File: src/rtl/fetch_queue_pkg.sv
// Shared core definitions for the fetch-to-decode instruction queue.
// Holds the default datapath width, the fetch entry layout and the past-end marker.
package fetch_queue_pkg;

    localparam int XLEN = 32;

    typedef struct packed {
        logic [XLEN-1:0] pc;
        logic [XLEN-1:0] instr;
    } fetch_entry_t;

    // Fetch emits an all-zero word once it runs past the end of the ROM.
    localparam logic [XLEN-1:0] NOP_PAST_END = 32'b0;

endpackage

File: src/rtl/fetch_queue_mem.sv
// Entry storage for fetch_queue: one synchronous write port and one
// asynchronous read port. Contents are never reset.
module fetch_queue_mem #(
    parameter int DEPTH = 4,
    parameter int W     = 64
) (
    input  logic                     clk,
    input  logic                     we,
    input  logic [$clog2(DEPTH)-1:0] waddr,
    input  logic [W-1:0]             wdata,
    input  logic [$clog2(DEPTH)-1:0] raddr,
    output logic [W-1:0]             rdata
);

    logic [W-1:0] mem [DEPTH];

    always_ff @(posedge clk) begin
        if (we) begin
            mem[waddr] <= wdata;
        end
    end

    assign rdata = mem[raddr];

endmodule

File: src/rtl/fetch_queue.sv
// Circular instruction queue between fetch and decode with flush on redirect
// and end-of-program drain detection.
module fetch_queue #(
    parameter int DEPTH = 4,
    parameter int XLEN  = 32
) (
    input  logic                       clk,
    input  logic                       reset,
    input  logic                       flush,
    input  logic                       in_valid,
    output logic                       in_ready,
    input  logic [XLEN-1:0]            in_pc,
    input  logic [XLEN-1:0]            in_instr,
    input  logic                       in_last,
    output logic                       out_valid,
    input  logic                       out_ready,
    output logic [XLEN-1:0]            out_pc,
    output logic [XLEN-1:0]            out_instr,
    output logic [$clog2(DEPTH):0]     count,
    output logic                       drained
);

    import fetch_queue_pkg::*;

    localparam int PTR_W = $clog2(DEPTH);
    localparam int CNT_W = PTR_W + 1;

    logic [PTR_W-1:0]  wr_ptr;
    logic [PTR_W-1:0]  rd_ptr;
    logic              end_seen;
    logic              full;
    logic              empty;
    logic              push;
    logic              write_en;
    logic              pop;
    logic [2*XLEN-1:0] rd_data;

    assign full  = (count == CNT_W'(DEPTH));
    assign empty = (count == '0);

    assign in_ready  = !full;
    assign out_valid = !empty;

    assign push = in_valid && in_ready && !flush;
    // The past-end word is accepted so fetch can move on, but never stored.
    assign write_en = push && (in_instr != XLEN'(NOP_PAST_END));
    assign pop      = out_valid && out_ready && !flush;

    always_ff @(posedge clk or posedge reset) begin
        if (reset) begin
            wr_ptr   <= '0;
            rd_ptr   <= '0;
            count    <= '0;
            end_seen <= 1'b0;
        end else if (flush) begin
            wr_ptr   <= '0;
            rd_ptr   <= '0;
            count    <= '0;
            end_seen <= 1'b0;
        end else begin
            if (write_en) begin
                wr_ptr <= wr_ptr + PTR_W'(1);
            end
            if (pop) begin
                rd_ptr <= rd_ptr + PTR_W'(1);
            end
            case ({write_en, pop})
                2'b10:   count <= count + CNT_W'(1);
                2'b01:   count <= count - CNT_W'(1);
                default: count <= count;
            endcase
            if (in_last) begin
                end_seen <= 1'b1;
            end
        end
    end

    fetch_queue_mem #(
        .DEPTH (DEPTH),
        .W     (2 * XLEN)
    ) u_mem (
        .clk   (clk),
        .we    (write_en),
        .waddr (wr_ptr),
        .wdata ({in_pc, in_instr}),
        .raddr (rd_ptr),
        .rdata (rd_data)
    );

    // Storage is not cleared, so stale head data is masked whenever empty.
    assign out_pc    = empty ? '0 : rd_data[2*XLEN-1:XLEN];
    assign out_instr = empty ? '0 : rd_data[XLEN-1:0];

    assign drained = end_seen && empty;

endmodule

File: config.mk
export PLATFORM = asap7
export DESIGN_NAME = fetch_queue
export DESIGN_NICKNAME = d
export VERILOG_FILES = /design/src/rtl/fetch_queue_pkg.sv /design/src/rtl/fetch_queue_mem.sv /design/src/rtl/fetch_queue.sv
export SDC_FILE = /design/constraint.sdc
export NUM_CORES = 1
export LEC_CHECK = 0
export ABC_AREA = 1
export ABC_CLOCK_PERIOD_IN_PS = 1150
export BUFFER_PORTS_ARGS = -buffer_cell BUFx2_ASAP7_75t_R
export CAP_MARGIN = 20
export CORE_MARGIN = 1.5
export CORE_UTILIZATION = 45
export CORNER = WC
export CTS_CLUSTER_DIAMETER = 30
export DETAILED_ROUTE_END_ITERATION = 8
export PLACE_DENSITY = 0.65
export SETUP_SLACK_MARGIN = 40.0
export SLEW_MARGIN = 20
export SYNTH_ARGS = -nofsm -noshare
export SYNTH_HDL_FRONTEND = slang
export SYNTH_SLANG_ARGS = --single-unit
File: constraint.sdc
# times in ps, capacitances in fF
create_clock -name clk -period 1150 [get_ports clk]
set_input_delay 0 -clock clk [delete_from_list [all_inputs] [get_ports clk]]
set_output_delay 0 -clock clk [all_outputs]
set_load 1 [all_outputs]
* Yosys cells after proc, flatten, opt, wreduce, memory -nomap -nowiden
Memory sizes are Yosys's and may differ from the RTL's. Index checks and enable logic that the tools add are counted.
Storage, ports and cells: output and inout port bits 70, logic and storage cells 39, memories 1, input bits 70, bits in registers 8, bits in writable memories 256
Cells by class: multiplexer cells 12, reduce and logical (&&, ||, !) cells 15, add/sub/neg operators 4, equality and inequality tests 3
Memory list:
- u_mem.mem | depth 4, bits a word 64, rd ports 1, clocked after Yosys merged registers in 0, wr ports 1, RTL line fetch_queue_mem.sv:15 | logic [W-1:0] mem [DEPTH];
Operator list (number):
- two-way mux 32 bit | 2
- nonzero test 32 bit | 1
- two-way mux 2 bit | 4
- logical AND 1 bit | 6
- case mux 3 bit (2 select lines) | 1
- nonzero test 2 bit | 3
- adder 2 x 1 -> 2 bit, second input constant | 2
- two-way mux 1 bit | 4
- adder 3 x 1 -> 3 bit, second input constant | 1
- == test 3 bit, second input constant | 1
- logical NOT 1 bit | 3
- logical NOT 3 bit | 1
- two-way mux 3 bit | 1
- nonzero test 3 bit | 1
- subtractor 3 x 1 -> 3 bit, second input constant | 1
- == test 2 x 1 -> 1 bit, second input constant | 1
- == test 2 bit, second input constant | 1

* Logic depth before layout (Yosys ltp)
Gate-level depths: netlist of the first run.
depth after elaboration 8, mapped depth 11, depth with buffers taken out 10

* Cells and area by module
From an unflattened synthesis of the first run, not the netlist that was laid out.
Unflattened totals: cells, all modules 1980, area, all modules 258.868 µm²
Modules (own cells, without submodules):
- fetch_queue_mem | times used 1, seq. area each 74.650 µm², cells an instance 1814, area an instance 241.532 µm²
- fetch_queue | times used 1, seq. area each 3.033 µm², cells an instance 166, area an instance 17.336 µm²

* Worst setup path before layout of the first run
OpenSTA, ideal clock, no wires.
path kind register to register, from reg count[1], to mem u_mem.mem[3][10], required time 1121.8 ps, setup time 28.2 ps, period minus slack after synthesis 456.0 ps, buffers on the path 2, path slack 694.0 ps, arrival 427.8 ps, stages on the path, launching flop included 12, cells stage by stage DFFASRHQNx1 AND2x4 NAND2x2 NAND3x2 INVx2 OAI21x1 NOR2x2 NAND2x1 BUFx3 BUFx6f NAND2x1 OA21x2
On the way: longest elaborated chain between the ends 7
RTL lines:
- start, declared | RTL line fetch_queue.sv:19 | output logic [$clog2(DEPTH):0] count,
- start signal, assigned | RTL line fetch_queue.sv:68 | 2'b10: count <= count + CNT_W'(1);
- start signal, assigned | RTL line fetch_queue.sv:69 | 2'b01: count <= count - CNT_W'(1);
- start signal, assigned | RTL line fetch_queue.sv:70 | default: count <= count;
- == test 3 bit | RTL line fetch_queue.sv:38 | assign full = (count == CNT_W'(DEPTH));
- logical NOT 1 bit | RTL line fetch_queue.sv:41 | assign in_ready = !full;
- net in_ready | RTL line fetch_queue.sv:11 | output logic in_ready,
- logical AND 1 bit (2 in series) | RTL line fetch_queue.sv:44 | assign push = in_valid && in_ready && !flush;
- logical AND 1 bit | RTL line fetch_queue.sv:46 | assign write_en = push && (in_instr != XLEN'(NOP_PAST_END));
- two-way mux 1 bit | RTL line fetch_queue_mem.sv:18 | if (we) begin
- two-way mux 1 bit (implied by the code) | RTL line fetch_queue_mem.sv:19 | mem[waddr] <= wdata;
- end, declared | RTL line fetch_queue_mem.sv:15
The timed path passes the listed nets, and every way through them passes these cells.

* Worst setup path after layout of the first run
from reg rd_ptr[1], to out out_instr[28]
On the way: longest elaborated chain between the ends 2
RTL lines:
- start, declared | RTL line fetch_queue.sv:29 | logic [PTR_W-1:0] rd_ptr;
- start signal, assigned | RTL line fetch_queue.sv:65 | rd_ptr <= rd_ptr + PTR_W'(1);
- memory (4 x 64 bit)
- two-way mux 32 bit | RTL line fetch_queue.sv:92 | assign out_instr = empty ? '0 : rd_data[XLEN-1:0];
- end, declared | RTL line fetch_queue.sv:18 | output logic [XLEN-1:0] out_instr,
Every way passes these cells.

==> metrics.md, run 1 <==
| Metric | Value |
|---|---|
| Max FO, Critical Path | `35` |
| Latest clock arrival within the worst-skew pair | `between 100 and 150 ps` |
| Area Growth Syn to Fin | `22.35%` |
| Ports | `140` |
| Worst EP required | `1150 ps` |
| FMAX | `1384 MHz` |
| Hold_ws | `8.594 ps` |
| VDD IR max | `1.138 mV` |
| TritonCTS Sinks | `264` |
| RSZ-0062 raised after global routing | `false` |
| Final Hold Viols | `0` |
| 1st-pass router iterations | `3` |
| Post-synthesis register bit count | `264` |
| Layout cell share with drive strength beyond 1 | `0.4317` |
| 1st-iter DRT viols | `244` |
| Core Box Area | `383.2 um^2` |
| Max-slew violations | `0` |
| Synth warn | `1` |
| Yosys top cell by area | `DFFHQNx1` |
| Crit. Startpoint | `rd_ptr[1]` |
| # nets final | `between 1.5k and 2k` |
| Filler instances | `2065` |
| Compound-Gate Fraction of Synth Area | `0.3191` |
| Die Ht | `~23 um` |
| WP buf/inv | `3` |
| Inserted Clock Buffers | `35` |
| First-pass GRT wire length | `5949 um` |
| Vias in the first global route | `12.08k` |
| Die area | `between 500 and 600 um^2` |
| DR vias/cell | `6.745` |
| Seq/Total Area, Yosys | `0.4426` |
| LEAKAGE | `2582 nW` |
| Cell family with most CP delay | `buffers and inverters` |
| Critical path class | `flip-flop to output port` |
| CTS tree | `done` |
| P per Cell Area | `4259 mW/mm^2` |
| Most frequent cells in the layout | `498 x BUFx2, 338 x AO21x1, 256 x DFFHQNx1` |
| H-tree depth | `2` |
| Setup TNS | `0 ps` |
| Slew @ Worst Pin | `244.0 ps` |
| Initial core utilization | `0.4581` |
| Clock Skew | `10.14 ps` |
| Top area cells in the synthesized netlist | `DFFHQNx1 43%, AO21x1 17%, NOR2x1 11%` |
| Period minus WS final | `between 700 and 800 ps` |
| DPL Wire Length | `2053 um` |
| CTS Root Cell | `BUFx4` |
| Total number of vias | `12.82k` |
| Final WL | `3776 um` |
| Synthesized-area fraction occupied by adder cells | `0` |
| Crit Reg-Reg Startpoint | `count[1]` |
| Largest family of logic cells by synthesized area | `compound AO/OA/AOI/OAI gates` |
| Worst stage delay on the critical path | `166 ps` |
| Mapped cell area | `175.5 um^2` |
| Crit-path cells | `INVx3, BUFx2, AO21x1, AO21x1, AOI21x1, BUFx2` |
| Global route overflow | `0` |
| Arrival time at the worst endpoint | `723 ps` |
| Clock buffer depth | `3` |
| XOR/XNOR Fraction of Synth Area | `0` |
| Port bufs | `roughly 140` |
| Worst Setup Start Kind | `flip-flop` |
| Post-route clock period utilization | `0.6284` |
| N_diodes | `0` |
| GRT Total Usage | `0.08684` |
| Max Cap Viol | `0` |
| Worst hold path class | `primary input to asynchronous set/reset pin` |
| # Post-CTS Setup Buffers | `0` |
| Simple-gate share of the synthesized area | `0.1627` |
| Highest-delay cell along the critical path | `DFFASRHQNx1` |
| Placer Congestion | `approximately 0.53` |
| Max_slew headroom | `0.2374` |
| Pin count of the biggest net entering global routing | `74` |
| WL/cell | `just under 2 um` |
| Status | `complete, no violations` |
| Number of placement rows | `72` |
| Syn_area_per_cell | `0.1361 um^2` |
| DRT antenna net count | `0` |
| Cts hold-fix bufs | `311` |
| Commonest non-fill, non-tap cell in the layout | `BUFx2` |
| CP endpoint kind | `output port` |
| DRC Markers | `0` |
| Post-synthesis cell type count | `26` |
| Final setup violation count | `0` |
| Post-Syn Instances | `1290` |
| Clock Pin Slew Worst Setup and Hold Paths | `23 ps` |
| Die width | `around 23 um` |
| Top-area cell type share of the netlist area | `0.4253` |
| Cts repair resizes | `0` |
==> flip-flops by register name, indices dropped and copies added (netlist names) <==
signal	cells
rd_ptr	2
u_mem.mem	256
count	3
wr_ptr	2
end_seen	1
==> path summary, 6_finish.rpt <==
path / end / slack (ps) / cells past startpoint
hold / removal: rd_ptr[0] / 9 / 7
max in group asynchronous: wr_ptr[1] / 1111 / 7
min in group clk: wr_ptr[0] / 11 / 6
setup / recovery: out_instr[28] / 427 / 6
hold reg to reg: u_mem.mem[3][49] / 97 / 2
setup reg to reg: u_mem.mem[1][23] / 431 / 11
==> metal layers <==
| layer | vias to the layer above | wire, um | share of wire | GRT usage |
|---|---|---|---|---|
| M7 | - | 0 | 0 | 0 |
| M6 | 0 | 0 | 0 | 0 |
| M5 | 0 | 123 | 0.033 | 0.02074 |
| M4 | 122 | 278 | 0.074 | 0.02312 |
| M3 | 518 | 1762 | 0.47 | 0.1697 |
| M2 | 6932 | 1612 | 0.43 | 0.2099 |
| M1 | 5244 | - | - | - |
==> synthesized netlist by cell type <==
master / n
BUFx6f: 8
DFFHQNx1: 256
NAND2x1: 81
NOR2x1: 216
AND3x1: 6
BUFx4f: 3
BUFx12f: 20
AND2x4: 2
OAI21x1: 4
INVx2: 2
NAND2x2: 1
AOI21x1: 66
AND3x4: 2
BUFx3: 24
TIEHIx1: 1
NOR2x2: 1
AND2x2: 4
OR3x1: 1
AO21x1: 338
AO21x2: 112
NAND3x2: 1
DFFASRHQNx1: 8
INVx1: 14
NAND3x1: 2
OA21x2: 67
BUFx2: 50
==> power by group <==
group	internal (mW)	leakage [nW]	switching [mW]
combinational	0.197	1600	0.135
sequential	0.348	828	0.0499
clock	0.106	154	0.0755
==> worst reg2reg max path: stages, from the launching register on <==
cell	delay [ps]
DFFASRHQNx1	113
AND2x4	51
NAND2x2	24
NAND3x2	20
INVx2	17
OAI21x1	36
NOR2x2	26
AND2x4	118
BUFx5	149
NOR2x1	88
AO21x1	41
BUFx2	31
==> kinds of logic (layout without fill, tap and decap cells) <==
| group | count (synthesis) | after routing |
|---|---|---|
| other | 1 | 8 |
| buffers and inverters | 121 | 580 |
| flip-flops | 264 | 264 |
| AND/OR/NAND/NOR | 317 | 317 |
| AO/OA/AOI/OAI | 587 | 587 |
==> final cells by class <==
cell class	count	area, um^2	area share
flip-flops and latches	264	77.68	0.3617
tie cells	8	0.3499	0.001629
repair buffers	503	38.56	0.1796
inverters	16	0.8019	0.003734
clock buffers	61	8.602	0.04006
well taps	144	4.199	0.01955
multi-input cells	904	84.55	0.3937
==> stage by stage <==
step	cell area (um^2)	cells	setup WS [ps]	power (mW)	util
after floorplan	175.8	1297	694.0	0.6456	-
after global placement	178.9	1487	490.6	0.6988	0.4669
after CTS	210.2	1859	419.8	0.9136	0.5486
final	214.7	1900	427.4	0.9146	0.5605
after detailed placement	178.9	1487	481.9	0.7006	0.4669
after global routing	214.7	1900	389.9	0.9491	0.5605
Note: power is estimated with default switching activity, not from simulation.
==> run 2, diff against run 1 <==
ABC_CLOCK_PERIOD_IN_PS = 705   (was 1150)
clock period = 705 ps   (was 1150 ps; I/O delays follow)
==> run 2 against run 1 <==
Combinational power grew 63%. Power up 62%. Hold slack improved by 2.9 ps. Via count grew 2.2%. Critical path type unchanged. Critical endpoint unchanged. Highest routed layer unchanged.
==> metrics.md, run 2 (synthesized netlist as in run 1, its figures left out) <==
| Metric | Value |
|---|---|
| Die Ht | `22.75 um (unchanged)` |
| Slew @ Worst Pin | `235.8 ps (was 244.0 ps)` |
| Max_slew headroom | `0.2631 (was 0.2374)` |
| # nets final | `1825 (was 1802)` |
| VDD IR max | `1.844 mV (was 1.138 mV)` |
| DRC Markers | `0 (unchanged)` |
| Max reg flops | `256 (unchanged)` |
| Worst hold path class | `primary input to flip-flop (was primary input to asynchronous set/reset pin)` |
| Global route overflow | `0 (unchanged)` |
| Ports | `140 (unchanged)` |
| Crit-path cells | `BUFx6f, BUFx4f, AO21x1, AO21x1, AOI21x1, BUFx2 (was INVx3, BUFx2, AO21x1, AO21x1, AOI21x1, BUFx2)` |
| CTS Root Cell | `BUFx4 (unchanged)` |
| WL/cell | `2.014 um (was 1.987 um)` |
| Final WL | `3865 um (was 3776 um)` |
| DR vias/cell | `6.824 (was 6.745)` |
| DRT M2 WL | `1608 um (was 1612 um)` |
| DPL Wire Length | `2230 um (was 2053 um)` |
| P per Cell Area | `6877 mW/mm^2 (was 4259 mW/mm^2)` |
| RSZ-0062 raised after global routing | `false (unchanged)` |
| Top Metal Used | `M5 (unchanged)` |
| Core Util, Final | `0.5609 (was 0.5605)` |
| Placed Area | `180.9 um^2 (was 178.9 um^2)` |
| Area Growth Syn to Fin | `22.45% (was 22.35%)` |
| Crit Reg-Reg Startpoint | `count[1] (unchanged)` |
| Commonest non-fill, non-tap cell in the layout | `BUFx2 (unchanged)` |
| Arrival time at the worst endpoint | `629 ps (was 723 ps)` |
| Hold Crit Endpoint | `u_mem.mem[3][61]` |
| Most flops, register | `u_mem.mem (unchanged)` |
| Number of placement rows | `72 (unchanged)` |
| Sw power | `0.4248 mW (was 0.2608 mW)` |
| M3 wire length | `1819 um (was 1762 um)` |
| Die area | `517.5 um^2 (unchanged)` |
| M4 Wirelength | `302 um (was 278 um)` |
| Port bufs | `139 (unchanged)` |
| LEAKAGE | `2569 nW (was 2582 nW)` |
| Most used cell, CP | `AO21x1` |
| TritonCTS Sinks | `264 (unchanged)` |
| Part of the power in combinational logic | `0.368 (was 0.365)` |
| Max FO, Critical Path | `91 (was 35)` |
| Setup TNS | `0 ps (unchanged)` |
| Total number of vias | `13.10k (was 12.82k)` |
| H-tree depth | `2 (unchanged)` |
| Final setup violation count | `0 (unchanged)` |
| Worst stage delay on the critical path | `107 ps (was 166 ps)` |
| Clock power share | `0.192 (was 0.199)` |
| Clock Skew | `9.600 ps (was 10.14 ps)` |
| 1st-pass router iterations | `4 (was 3)` |
| Worst slack, placed | `138.7 ps (was 481.9 ps)` |
| First-pass GRT wire length | `6102 um (was 5949 um)` |
| Power Internal | `1.051 mW (was 0.6513 mW)` |
| Post-route clock period utilization | `0.8916` |
| FF-to-FF path depth | `12 (was 11)` |
| Setup slack, reg-to-reg | `82 ps (was 431 ps)` |
| Final WS setup | `76.40 ps (was 427.4 ps)` |
| Final instance area | `214.9 um^2 (was 214.7 um^2)` |
| Max Cap Viol | `0 (unchanged)` |
| Clock buffer depth | `3 (unchanged)` |
| HP Start | `in_pc[29]` |
| Worst Setup Start Kind | `flip-flop (unchanged)` |
| Status | `complete, no violations (unchanged)` |
| Flop pwr share | `0.440 (was 0.436)` |
| N_diodes | `0 (unchanged)` |
| Layout cell share with drive strength beyond 1 | `0.4377 (was 0.4317)` |
| Worst R2R End | `u_mem.mem[1][33] (was u_mem.mem[1][23])` |
| DRT antenna net count | `0 (unchanged)` |
| Initial core utilization | `0.4581 (unchanged)` |
| Leading registers by flop count | `u_mem.mem: 256 flops, count: 3 flops (unchanged)` |
| Inserted Clock Buffers | `35 (unchanged)` |
| Period minus WS final | `628.6 ps` |
| CTS tree | `done (unchanged)` |
| Max-slew violations | `0 (unchanged)` |
| Die width | `22.75 um (unchanged)` |
| Clock Pin Slew Worst Setup and Hold Paths | `22 ps (was 23 ps)` |
| FMAX | `1591 MHz` |
| Worst Hold Depth | `6` |
| Most frequent cells in the layout | `514 x BUFx2, 338 x AO21x1, 256 x DFFHQNx1 (was 498 x BUFx2, 338 x AO21x1, 256 x DFFHQNx1)` |
| Placer Congestion | `0.5367 (was 0.5254)` |
| Sw frac | `0.2874 (was 0.2851)` |
| Final Hold Viols | `0 (unchanged)` |
| GRT Total Usage | `0.08945 (was 0.08684)` |
| Highest-delay cell along the critical path | `DFFASRHQNx1 (unchanged)` |
| Vias in the first global route | `12.47k (was 12.08k)` |
| Pin count of the biggest net entering global routing | `92 (was 74)` |
| Core Box Area | `383.2 um^2 (unchanged)` |
| Latest clock arrival within the worst-skew pair | `138 ps (was 137 ps)` |
| Critical path class | `flip-flop to output port (unchanged)` |
| Worst EP required | `705 ps (was 1150 ps)` |
| CP endpoint kind | `output port (unchanged)` |
| 1st-iter DRT viols | `259 (was 244)` |
==> run 2: changes by cell type in the layout (fill, tap and decap cells not counted) <==
cell / change
BUFx10: -3
BUFx12: -2
BUFx16f: -4
BUFx2: +16
BUFx3: +7
BUFx4: +1
BUFx4f: -3
BUFx5: +1
BUFx6f: +6
==> run 2: per-stage QoR <==
stage               total power [mW]  cells  hold slack, ps
floorplan                      1.052   1297          -1.983
global placement               1.141   1506           34.02
detailed placement             1.143   1506           33.10
CTS                            1.480   1878          -76.45
global route                   1.534   1919          0.1052
finish                         1.478   1919           11.52
==> run 2: timing repair <==
item | 4_1_cts | 5_1_grt
setup endpoints to repair | 22 | 22
hold buffers | 315 | 41
resized for setup | 1 | 2
endpoints found under the hold margin | 272 | 61
setup buffers | 0 | 0
==> run 2: power groups by stage <==
stage | Clock, mW | Sequential, mW | Combinational, mW
detailed placement | 0 | 0.661 | 0.482
CTS | 0.287 | 0.650 | 0.542
finish | 0.284 | 0.651 | 0.544
floorplan | 0 | 0.653 | 0.399
global route | 0.301 | 0.658 | 0.575
global placement | 0 | 0.661 | 0.480
==> run 2: cell type report <==
| cell class | count | area, um^2 |
|---|---|---|
| clock buffer | 57 | 8.034 |
| timing repair buffer | 526 | 39.29 |
| fill | 2080 | 168.3 |
| multi-input combinational | 904 | 84.55 |
| tie | 8 | 0.3499 |
| tap | 144 | 4.199 |
| sequential | 264 | 77.68 |
| inverter | 16 | 0.8019 |
==> run 2: worst max-delay path, delay by kind of cell (launching register included) <==
family | cells | cell delay, ps
buf+inv | 3 | 251
flops | 1 | 107
compound gates | 3 | 97
==> run 2: metal layers <==
metal  vias to the layer above  GRT usage
M1                        5286          -
M5                           0    0.02346
M3                         577     0.1784
M7                           -          0
M6                           0          0
M4                         121    0.02221
M2                        7112     0.2118
==> run 2: worst max path at each step <==
stage,startpoint,slack (ps),end,cells after the start
after floorplan,count[1],249,u_mem.mem[3][10],11
after global placement,count[1],148,u_mem.mem[3][57],9
after detailed placement,count[1],139,u_mem.mem[3][57],9
after CTS,rd_ptr[0],56,out_instr[28],6
after global routing,rd_ptr[0],43,out_instr[28],6
final,rd_ptr[0],76,out_instr[28],6
==> run 3, diff against run 2 <==
CORE_ASPECT_RATIO = 0.7   (was unset)
==> run 3 against run 2 <==
Fmax shrank 0.23%. Wire length shrank 0.21%. Flip-flop and latch count is the same. Setup slack lost 1.5 ps. Global-route usage shrank 0.17 points. Sequential power is essentially flat. Via count shrank 2.1%. Sequential share of layout area grew 0.94 points. Clock power shrank 5%. Die area grew 0.36%. Hold slack lost 8.8 ps. Clock skew grew 2.2 ps. Critical path type unchanged. Largest cell class unchanged.
==> metrics.md, run 3 (synthesized netlist as in run 1, its figures left out) <==
| Metric | Value |
|---|---|
| Status | `complete, no violations (unchanged)` |
| Final WS setup | `74.93 ps (was 76.40 ps)` |
| Area Growth Syn to Fin | `19.35% (was 22.45%)` |
| CTS tree | `done (unchanged)` |
| HP Start | `in_pc[16] (was in_pc[29])` |
| CTS Root Cell | `BUFx8 (was BUFx4)` |
| TritonCTS Sinks | `264 (unchanged)` |
| DR vias/cell | `7.077 (was 6.824)` |
| Setup TNS | `0 ps (unchanged)` |
| Hold Crit Endpoint | `u_mem.mem[0][48] (was u_mem.mem[3][61])` |
| WL/cell | `2.130 um (was 2.014 um)` |
| Number of placement rows | `60 (was 72)` |
| Clock buffer depth | `3 (unchanged)` |
| Ports | `140 (unchanged)` |
| Flop pwr share | `0.443 (was 0.440)` |
| Filler instances | `2023 (was 2080)` |
| Die width | `26.60 um (was 22.75 um)` |
| Critical path class | `flip-flop to output port (unchanged)` |
| Placed Area | `179.6 um^2 (was 180.9 um^2)` |
| 1st-iter DRT viols | `265 (was 259)` |
| Die Ht | `19.52 um (was 22.75 um)` |
| Worst Setup Start Kind | `flip-flop (unchanged)` |
| LEAKAGE | `2516 nW (was 2569 nW)` |
| GRT Total Usage | `0.08772 (was 0.08945)` |
| Clock Pin Slew Worst Setup and Hold Paths | `29 ps (was 22 ps)` |
| Most flops, register | `u_mem.mem (unchanged)` |
| Core Box Area | `381.4 um^2 (was 383.2 um^2)` |
| Worst EP required | `705 ps (about the same)` |
| Max FO, Critical Path | `75 (was 91)` |
| Clock Skew | `11.85 ps (was 9.600 ps)` |
| Port bufs | `139 (unchanged)` |
| DRT antenna net count | `0 (unchanged)` |
| Crit Reg-Reg Startpoint | `count[1] (unchanged)` |
| Die area | `519.4 um^2 (was 517.5 um^2)` |
| H-tree depth | `1 (was 2)` |
| First-pass GRT wire length | `6086 um (was 6102 um)` |
| Latest clock arrival within the worst-skew pair | `122 ps (was 138 ps)` |
| Part of the power in combinational logic | `0.372 (was 0.368)` |
| Commonest non-fill, non-tap cell in the layout | `BUFx2 (unchanged)` |
| Final setup violation count | `0 (unchanged)` |
| Most frequent cells in the layout | `450 x BUFx2, 338 x AO21x1, 256 x DFFHQNx1 (was 514 x BUFx2, 338 x AO21x1, 256 x DFFHQNx1)` |
| Setup slack, reg-to-reg | `118 ps (was 82 ps)` |
| CP endpoint kind | `output port (unchanged)` |
| Placer Congestion | `0.5411 (was 0.5367)` |
| Max-slew violations | `0 (unchanged)` |
| Worst hold path class | `primary input to flip-flop (unchanged)` |
| Sw frac | `0.2929 (was 0.2874)` |
| Clock power share | `0.185 (was 0.192)` |
| Max_slew headroom | `0.2752 (was 0.2631)` |
| Slew @ Worst Pin | `231.9 ps (was 235.8 ps)` |
| 1st-pass router iterations | `4 (unchanged)` |
| Worst R2R End | `u_mem.mem[1][17] (was u_mem.mem[1][33])` |
| Global route overflow | `0 (unchanged)` |
| Final Hold Viols | `0 (unchanged)` |
| RSZ-0062 raised after global routing | `false (unchanged)` |
| Worst Hold Depth | `5 (was 6)` |
| # nets final | `1752 (was 1825)` |
| Period minus WS final | `630.1 ps (was 628.6 ps)` |
| FF-to-FF path depth | `11 (was 12)` |
| Layout cell share with drive strength beyond 1 | `0.4098 (was 0.4377)` |
| Worst slack, placed | `148.9 ps (was 138.7 ps)` |
| Sw power | `0.4292 mW (was 0.4248 mW)` |
| FMAX | `1587 MHz (was 1591 MHz)` |
| Arrival time at the worst endpoint | `630 ps (was 629 ps)` |
| N_diodes | `0 (unchanged)` |
| Pin count of the biggest net entering global routing | `76 (was 92)` |
| VDD IR max | `2.477 mV (was 1.844 mV)` |
| Total number of vias | `12.82k (was 13.10k)` |
| Hold_ws | `2.698 ps (was 11.52 ps)` |
| Post-route clock period utilization | `0.8937 (was 0.8916)` |
| Final WL | `3857 um (was 3865 um)` |
| Power Internal | `1.034 mW (was 1.051 mW)` |
| Max Cap Viol | `0 (unchanged)` |
| Leading registers by flop count | `u_mem.mem: 256 flops, count: 3 flops (unchanged)` |
| Max reg flops | `256 (unchanged)` |
| Vias in the first global route | `12.03k (was 12.47k)` |
| Initial core utilization | `0.4602 (was 0.4581)` |
| Final instance area | `209.5 um^2 (was 214.9 um^2)` |
| Inserted Clock Buffers | `16 (was 35)` |
| P per Cell Area | `6996 mW/mm^2 (was 6877 mW/mm^2)` |
| DRC Markers | `0 (unchanged)` |
| DPL Wire Length | `2201 um (was 2230 um)` |
run 3: cell count changes in the layout (fill, tap and decap cells not counted), sizes merged:
cell     before  now
BUF         583  495
INV          16   19
CKINVDC       0    1
run 3: worst max path at each step:
stage	from	endpoint	depth (start not counted)
floorplan	count[1]	u_mem.mem[3][10]	11
global placement	count[1]	u_mem.mem[0][43]	8
detailed placement	count[1]	u_mem.mem[0][44]	8
CTS	rd_ptr[0]	out_pc[12]	6
global route	rd_ptr[0]	out_pc[12]	6
finish	rd_ptr[0]	out_pc[12]	6
run 3: final cells by class:
type                            count  area [um^2]  area share
Clock buffer                       23        6.211     0.02965
Clock inverter                      4       0.6269    0.002993
Inverter                           16       0.8019    0.003828
Multi-Input combinational cell    904        84.55      0.4036
Sequential cell                   264        77.68      0.3708
Tap cell                          120        3.499     0.01670
Tie cell                            8       0.3499    0.001670
Timing Repair Buffer              472        35.75      0.1707
run 3: power groups by stage:
stage | clock network, mW | logic, mW | registers, mW
6_report | 0.271 | 0.545 | 0.650
5_1_grt | 0.285 | 0.575 | 0.656
4_1_cts | 0.274 | 0.543 | 0.650
3_5_place_dp | 0 | 0.484 | 0.660
3_3_place_gp | 0 | 0.481 | 0.660
2_1_floorplan | 0 | 0.399 | 0.653
run 3: per-stage QoR:
step	utilization	cells	total power, mW
final	0.5492	1811	1.466
after detailed placement	0.4709	1475	1.144
after floorplan	-	1297	1.052
after global placement	0.4709	1475	1.142
after global routing	0.5492	1811	1.516
after CTS	0.5462	1802	1.467
run 3: worst max-delay path, cell delays in order, from the launching register on:
cell,delay (ps)
DFFASRHQNx1,103
BUFx5,104
BUFx3,147
AO21x1,60
AO21x1,30
AOI21x1,21
BUFx2,36
run 3: timing repair:
action                    in CTS  in global routing
setup buffers                  0                  0
hold endpoints to repair     272                 11
hold buffers                 300                  7
resized for setup              0                  0
run 3: metal layers:
metal	GRT usage	vias up	wire, um
M1	-	5129	-
M2	0.2144	7016	1668
M3	0.1754	537	1796
M4	0.01944	132	255
M5	0.01763	2	137
M6	0	0	0
M7	0	-	0
